===== src/rtl/display_mux_n.sv =====
// display_mux_n: time-multiplexed driver for a common-anode seven-segment bank.
// Scans N_DIGITS digits, each selected for REFRESH_TICKS cycles. Input values are
// latched once per scan frame, so a frame always shows one coherent value set.
// Supports hex glyphs, decimal points, leading-zero suppression, per-digit blink
// and PWM brightness. All outputs are registered (one cycle behind scan state).
module display_mux_n #(
  parameter int unsigned N_DIGITS      = 4,
  parameter int unsigned REFRESH_TICKS = 100000,
  parameter int unsigned DUTY_BITS     = 4,
  parameter int unsigned BLINK_FRAMES  = 250
) (
  input  logic                    i_clk,
  input  logic                    i_reset,
  input  logic [4*N_DIGITS-1:0]   i_digits,
  input  logic [N_DIGITS-1:0]     i_dp,
  input  logic [N_DIGITS-1:0]     i_blink_mask,
  input  logic [DUTY_BITS-1:0]    i_brightness,
  input  logic                    i_hex_en,
  input  logic                    i_lz_blank,
  output logic [N_DIGITS-1:0]     o_enabled,
  output logic [6:0]              o_ag,
  output logic                    o_dp_n,
  output logic                    o_frame_tick
);

  localparam int unsigned SlotW = (REFRESH_TICKS > 1) ? $clog2(REFRESH_TICKS) : 1;
  localparam int unsigned IdxW  = (N_DIGITS > 1) ? $clog2(N_DIGITS) : 1;
  localparam int unsigned FrmW  = (BLINK_FRAMES > 1) ? $clog2(BLINK_FRAMES) : 1;

  localparam logic [SlotW-1:0] SlotLast = SlotW'(REFRESH_TICKS - 1);
  localparam logic [IdxW-1:0]  IdxLast  = IdxW'(N_DIGITS - 1);
  localparam logic [FrmW-1:0]  FrmLast  = FrmW'(BLINK_FRAMES - 1);

  localparam logic [6:0] GlyphBlank = 7'b1111111;

  // Segment pattern in ag[6:0] order (active low); hex letters only when enabled.
  function automatic logic [6:0] f_glyph(input logic [3:0] val, input logic hex_en);
    logic [6:0] g;
    case (val)
      4'h0:    g = 7'b1000000;
      4'h1:    g = 7'b1111001;
      4'h2:    g = 7'b0100100;
      4'h3:    g = 7'b0110000;
      4'h4:    g = 7'b0011001;
      4'h5:    g = 7'b0010010;
      4'h6:    g = 7'b0000010;
      4'h7:    g = 7'b1111000;
      4'h8:    g = 7'b0000000;
      4'h9:    g = 7'b0010000;
      4'hA:    g = 7'b0001000;
      4'hB:    g = 7'b0000011;
      4'hC:    g = 7'b1000110;
      4'hD:    g = 7'b0100001;
      4'hE:    g = 7'b0000110;
      default: g = 7'b0001110;
    endcase
    if (val > 4'h9 && !hex_en) begin
      g = GlyphBlank;
    end
    return g;
  endfunction

  // Scan timing state
  logic [SlotW-1:0]      r_slot_cnt;
  logic [IdxW-1:0]       r_idx;
  logic [FrmW-1:0]       r_frame_cnt;
  logic                  r_blink_phase;
  logic [DUTY_BITS-1:0]  r_pwm_cnt;
  logic                  r_frame_tick;

  // Per-frame shadow copies of the display inputs
  logic [4*N_DIGITS-1:0] r_sh_digits;
  logic [N_DIGITS-1:0]   r_sh_dp;
  logic [N_DIGITS-1:0]   r_sh_blink;
  logic                  r_sh_hex;
  logic                  r_sh_lz;

  // Registered pin drivers
  logic [N_DIGITS-1:0]   r_enabled;
  logic [6:0]            r_ag;
  logic                  r_dp_n;

  logic                  w_slot_end;
  logic                  w_frame_end;
  logic [3:0]            w_cur_val;
  logic                  w_cur_dp;
  logic                  w_cur_blink;
  logic                  w_cur_sup;
  logic                  w_all_zero;
  logic                  w_anode_on;
  logic [6:0]            w_ag_d;
  logic                  w_dp_n_d;
  logic [N_DIGITS-1:0]   w_enabled_d;

  assign w_slot_end  = (r_slot_cnt == SlotLast);
  assign w_frame_end = w_slot_end && (r_idx == IdxLast);

  // Slot/digit scan, PWM counter, frame strobe, shadow latch and blink phase
  always_ff @(posedge i_clk or posedge i_reset) begin
    if (i_reset) begin
      r_slot_cnt    <= '0;
      r_idx         <= '0;
      r_frame_cnt   <= '0;
      r_blink_phase <= 1'b0;
      r_pwm_cnt     <= '0;
      r_frame_tick  <= 1'b0;
      r_sh_digits   <= '0;
      r_sh_dp       <= '0;
      r_sh_blink    <= '0;
      r_sh_hex      <= 1'b0;
      r_sh_lz       <= 1'b0;
    end else begin
      r_pwm_cnt    <= r_pwm_cnt + DUTY_BITS'(1);
      r_frame_tick <= w_frame_end;
      if (w_slot_end) begin
        r_slot_cnt <= '0;
        r_idx      <= w_frame_end ? '0 : r_idx + IdxW'(1);
      end else begin
        r_slot_cnt <= r_slot_cnt + SlotW'(1);
      end
      if (w_frame_end) begin
        r_sh_digits <= i_digits;
        r_sh_dp     <= i_dp;
        r_sh_blink  <= i_blink_mask;
        r_sh_hex    <= i_hex_en;
        r_sh_lz     <= i_lz_blank;
        if (r_frame_cnt == FrmLast) begin
          r_frame_cnt   <= '0;
          r_blink_phase <= ~r_blink_phase;
        end else begin
          r_frame_cnt <= r_frame_cnt + FrmW'(1);
        end
      end
    end
  end

  // Select the current digit's shadow data; a digit is suppressed when it and
  // every more-significant digit are zero (digit 0 never is)
  always_comb begin
    w_cur_val   = 4'h0;
    w_cur_dp    = 1'b0;
    w_cur_blink = 1'b0;
    w_cur_sup   = 1'b0;
    w_all_zero  = 1'b1;
    for (int i = N_DIGITS - 1; i >= 0; i--) begin
      w_all_zero = w_all_zero && (r_sh_digits[4*i +: 4] == 4'h0);
      if (r_idx == IdxW'(i)) begin
        w_cur_val   = r_sh_digits[4*i +: 4];
        w_cur_dp    = r_sh_dp[i];
        w_cur_blink = r_sh_blink[i];
        w_cur_sup   = r_sh_lz && (i != 0) && w_all_zero;
      end
    end
  end

  // Next pin values: glyph, suppression, blink blanking and PWM-gated anode
  always_comb begin
    w_ag_d   = w_cur_sup ? GlyphBlank : f_glyph(w_cur_val, r_sh_hex);
    w_dp_n_d = ~w_cur_dp;
    if (r_blink_phase && w_cur_blink) begin
      w_ag_d   = GlyphBlank;
      w_dp_n_d = 1'b1;
    end
    w_anode_on  = (r_pwm_cnt <= i_brightness);
    w_enabled_d = '1;
    for (int i = 0; i < N_DIGITS; i++) begin
      if (w_anode_on && (r_idx == IdxW'(i))) begin
        w_enabled_d[i] = 1'b0;
      end
    end
  end

  // Output registers; reset blanks the display immediately
  always_ff @(posedge i_clk or posedge i_reset) begin
    if (i_reset) begin
      r_enabled <= '1;
      r_ag      <= GlyphBlank;
      r_dp_n    <= 1'b1;
    end else begin
      r_enabled <= w_enabled_d;
      r_ag      <= w_ag_d;
      r_dp_n    <= w_dp_n_d;
    end
  end

  assign o_enabled    = r_enabled;
  assign o_ag         = r_ag;
  assign o_dp_n       = r_dp_n;
  assign o_frame_tick = r_frame_tick;

endmodule


===== config.mk =====
export PLATFORM = asap7
export DESIGN_NAME = display_mux_n
export DESIGN_NICKNAME = d
export VERILOG_FILES = /design/src/rtl/display_mux_n.sv
export SDC_FILE = /design/constraint.sdc
export NUM_CORES = 1
export LEC_CHECK = 0
export BUFFER_PORTS_ARGS = -buffer_cell BUFx2_ASAP7_75t_R
export CORE_ASPECT_RATIO = 1.2
export CORE_MARGIN = 0.5
export CORE_UTILIZATION = 59
export CORNER = BC
export CTS_CLUSTER_SIZE = 14
export DETAILED_ROUTE_END_ITERATION = 8
export HOLD_SLACK_MARGIN = 6.0
export PLACE_DENSITY = 0.81
export SLEW_MARGIN = 20
export SYNTH_ARGS = -nofsm -noshare
export SYNTH_HDL_FRONTEND = slang
export SYNTH_SLANG_ARGS = --single-unit

===== constraint.sdc =====
# times in ps, capacitances in fF
create_clock -name i_clk -period 260 [get_ports i_clk]
set_input_delay 26 -clock i_clk [delete_from_list [all_inputs] [get_ports i_clk]]
set_output_delay 26 -clock i_clk [all_outputs]
set_load 1 [all_outputs]

# After elaboration in Yosys (flattened, before gate mapping)
# Memory sizes are Yosys's and may differ from the RTL's.
# Cells that the tools add are included.
# W data, S select, Z words.
[totals] mem_count=1 output_inout_bits=13 ff_bits=71 romBits=112 inputBits=32
[memory_table] name="(no name shown)" words=16 width=7 rd=1 rd_clocked_by_memory_dff=0 write_ports=0 line="39" rtl="case (val)"
[classes] n_bitwise=2 n_reduce_logical=18 muxes=27 n_eq_ne=5 magnitude_cmp=2 add_sub_neg=4
[ops] op="$mux W7" count=3
[ops] op="$add A17 B1 Y17 const B" count=1
[ops] op="$eq A17 B17 Y1 const B" count=1
[ops] op="$mux W1" count=17
[ops] op="$mux W17" count=1
[ops] op="$mux W4" count=4
[ops] op="$logic_and A1 B1 Y1" count=12
[ops] op="$logic_not A4 Y1" count=3
[ops] op="$add A8 B1 Y8 const B" count=1
[ops] op="$eq A8 B8 Y1 const B" count=1
[ops] op="$mux W8" count=1
[ops] op="$add A4 B1 Y4 const B" count=1
[ops] op="$eq A2 B2 Y1 const B" count=2
[ops] op="$gt A4 B4 Y1 const B" count=1
[ops] op="$le A4 B4 Y1" count=1
[ops] op="$add A2 B1 Y2 const B" count=1
[ops] op="$eq A2 B1 Y1 const B" count=1
[ops] op="$logic_not A2 Y1" count=1
[ops] op="$mux W2" count=1
[ops] op="$not A1 Y1" count=2
[ops] op="$reduce_and A2 Y1" count=1
[ops] op="$logic_not A1 Y1" count=1

# Logic depth before layout (Yosys ltp)
[depth] word_depth=10 ltp_mapped=7

# Worst setup path after synthesis
# OpenSTA, ideal clock, no wires.
[synth_timing] path_kind="reg-to-reg" startpoint="register r_slot_cnt[0]" endpoint="register r_slot_cnt[16]" arrival_ps=221.9 path_buffers=1 t_required_ps=245.4 setup_time_ps=14.6 slack_ps=23.5 path_stages_with_launch=7 synth_period_minus_slack_ps=236.5 cell_sequence="DFFASRHQNx1 -> OR5x1 -> OR5x1 -> BUFx3 -> OR5x1 -> XOR2x2 -> AND2x4"
[synth_between] elab_chain_cells=2 elab_cells_between_ends=3 classes_between="1 x add/sub; 1 x eq/ne; 1 x mux"
[synth_rtl] element="start: declaration" line="64" rtl="logic [SlotW-1:0] r_slot_cnt;"
[synth_rtl] element="start signal: assignment" line="119" rtl="r_slot_cnt <= r_slot_cnt + SlotW'(1);"
[synth_rtl] element="$add A17 B1 Y17 / $eq A17 B17 Y1 (equally long branches)" line="119, 95"
[synth_rtl] element="$mux W17 (*)" line="115" rtl="if (w_slot_end) begin"
# Every way passes the cells marked *; elsewhere a longest branch is shown, timed or not.
# A chain may end at the register's enable or synchronous reset.

# Worst setup path after layout
[layout_timing] startpoint="register r_slot_cnt[0]" endpoint="register r_slot_cnt[15]"
# The elaborated chain is that of the path after synthesis.

==> key figures <==
Detailed routing
  • DR DRC count: 0
  • Initial drt markers: 66
  • DR vias/cell: 6.23
  • DRT antenna net count: 0
  • Final wirelength: 896 um
  • DR pass1 iterations: 3
  • Vias: 3742
  • Routed len/inst: 1.49 um

Floorplan
  • Std cell rows: 38
  • Core area: 89.2 um^2
  • Die height: 11.5 um
  • Chip Width: 9.76 um
  • Die area: 112 um^2
  • IO Pins: 45
  • Starting Density: 0.610

Power and ir drop
  • Power Dens Cells: 7860 mW/mm^2
  • P_leak: 35.1 nW
  • Total power: 536 uW
  • Worst vdd rail ir drop: 3.44 mV

CTS
  • Latest clock arrival within the worst-skew pair: 48 ps
  • PostCTS Resize Cnt: 0
  • TritonCTS clock tree: built
  • Clock root buffer: BUFx2
  • # hold bufs at CTS: 54
  • Setup bufs post-CTS: 0
  • CTS Buf Count: 9
  • Reg clk slew, reported paths: 29 ps
  • Clock Tree Buf Depth: 2
  • H-tree levels: 3
  • Clock Sinks: 71

Worst setup path
  • WP data arrival: 271 ps
  • Setup crit start: r_slot_cnt[0]
  • WP buf/inv: 1
  • Setup crit start kind: flip-flop
  • Crit-path cells: OR5x1 > OR5x1 > BUFx3 > OR3x1 > OAI21x1 > AND3x1
  • Required @ worst endpoint: 294 ps
  • Worst r2r src: r_slot_cnt[0]
  • Slowest cell on the critical path: DFFASRHQNx1
  • R2r setup slk: 23 ps
  • Top delay family on crit path: simple AND/OR/NAND/NOR gates
  • Crit. End Element: flip-flop
  • Crit-path max cell delay: 59 ps
  • Crit path max fanout: 6
  • Crit Path Category: reg -> reg
  • Top cell by count, worst path: OR5x1

Run status
  • Status: complete, no violations

Placed design
  • Placed instance area: 62.8 um^2
  • IO buf count: 44
  • Post-Place Cells: 531
  • Post-DP HPWL: 637 um
  • Gpl congestion: 0.535

Global routing
  • Total Routing Usage GR: 0.104
  • First-pass GRT wire length: 1.55 mm
  • Largest net degree at the start of global routing: 37
  • Remaining global-route overflow: 0
  • Vias in the first global route: 3654

Final layout
  • Nets: 552
  • Ant. Diodes: 0
  • Area grow syn2layout: 25.4%
  • Commonest non-fill, non-tap cell in the layout: BUFx2
  • Final Non-Filler Cells: 601
  • Share of cells above drive strength 1: 0.434
  • Most frequent cells in the layout: BUFx2 (107), DFFASRHQNx1 (71), TIEHIx1 (71)
  • Final instance area: 68.2 um^2

STA
  • Period minus WS final: 237 ps
  • Clock Skew: 4.91 ps
  • Tightest Pin Transition: 114 ps
  • RSZ-0062 raised after global routing: no
  • Slew Limit Fails: 0
  • Fmax: 4.23 GHz
  • TNS Setup: 0 ps
  • Slew headroom: 0.644
  • Final Cycle Share: 0.910
  • Hold WS: 7.16 ps
  • Setup violators final: 0
  • Final Hold Viols: 0

Logic synthesis
  • Synth Cell Area: 54.4 um^2
  • Yosys top cell by area: DFFASRHQNx1
  • Area share of the largest cell type after synthesis: 0.495
  • Distinct cells, synth: 32
  • Top FF cell, synth: DFFASRHQNx1
  • Yosys reg bits: 71
  • Synth Warn #: 1
  • Cell count after synthesis: 345
  • Top area cells in the synthesized netlist: DFFASRHQNx1 (50%), OA21x2 (6.4%), NAND2x1 (6.0%)
  • Register area share after synthesis: 0.495
  • Mean post-synth cell area: 0.158 um^2
  • Synth async-reset ratio: 1.00

Hold path
  • Worst Hold Class: in -> async

Job
  • Max-capacitance violation count: 0
[power breakdown]
group          leakage, nW  switching, mW  internal [mW]  total [mW]
combinational         26.8         0.0263         0.0239      0.0503
sequential            7.36              0          0.237       0.237
clock                 1.01          0.160         0.0889       0.249
[area by class of cell]
class,instances,area [um^2]
clock buffer,10,0.889
multi-input combinational,225,24.8
clock inverter,6,0.525
sequential,71,26.9
fill,421,21.0
tie,71,3.11
timing repair buffer,108,8.19
inverter,34,1.52
tap,76,2.22
[registers in the layout, indices dropped and copies added (netlist names)]
register	flops
o_dp_n	1
r_slot_cnt	17
o_enabled	4
r_frame_cnt	8
r_sh_digits	16
r_sh_blink	4
o_ag	7
r_blink_phase	1
r_sh_dp	4
r_idx	2
r_sh_hex	1
o_frame_tick	1
r_sh_lz	1
r_pwm_cnt	4
[synth_stat cells, drive strengths merged, types with 7 or more instances]
| cell | n |
|---|---|
| XNOR2 | 8 |
| OA21 | 34 |
| XOR2 | 8 |
| NOR2 | 8 |
| OA211 | 13 |
| AO21 | 9 |
| OR2 | 12 |
| DFFASRHQN | 71 |
| OR4 | 10 |
| AO211 | 7 |
| AND2 | 18 |
| NAND2 | 37 |
| OR3 | 16 |
| OAI21 | 10 |
| INV | 34 |
| BUF | 14 |
[through the flow]
| step | setup slack [ps] | utilization |
|---|---|---|
| final | 23.5 | 0.764 |
| after global routing | 19.5 | 0.764 |
| after CTS | 26.0 | 0.764 |
| after detailed placement | 31.3 | 0.704 |
| after global placement | 33.5 | 0.704 |
| after floorplan | 23.5 | - |
[worst min-delay path, stage by stage]
cell and delay [ps]:
BUFx2 10, BUFx2 13, INVx2 37
[worst paths after layout]
check                                       end  cells after the start
worst max-delay path             r_slot_cnt[15]                      6
worst min-delay path              r_slot_cnt[2]                      3
worst max register to register   r_slot_cnt[15]                      6
worst min register to register   r_frame_cnt[5]                      1
max in group asynchronous       r_sh_digits[12]                      4
min in group i_clk                 o_enabled[3]                      4
[metal layers]
| metal | GRT usage | wire [um] | share of wire | vias up |
|---|---|---|---|---|
| M1 | - | - | - | 1468 |
| M5 | 0.0400 | 27 | 0.030 | 0 |
| M7 | 0 | 0 | 0 | - |
| M4 | 0.0196 | 65 | 0.073 | 32 |
| M6 | 0 | 0 | 0 | 0 |
| M2 | 0.216 | 295 | 0.33 | 2048 |
| M3 | 0.234 | 508 | 0.57 | 194 |
[logic make-up after synthesis]
group / synth area share
flops: 0.495
simple gates: 0.197
fa+ha+maj: 0.00483
other cells: 0.000805
compound gates: 0.208
xor+xnor: 0.0472
buf+inv: 0.0475
Power figures use the tool's default switching activity.
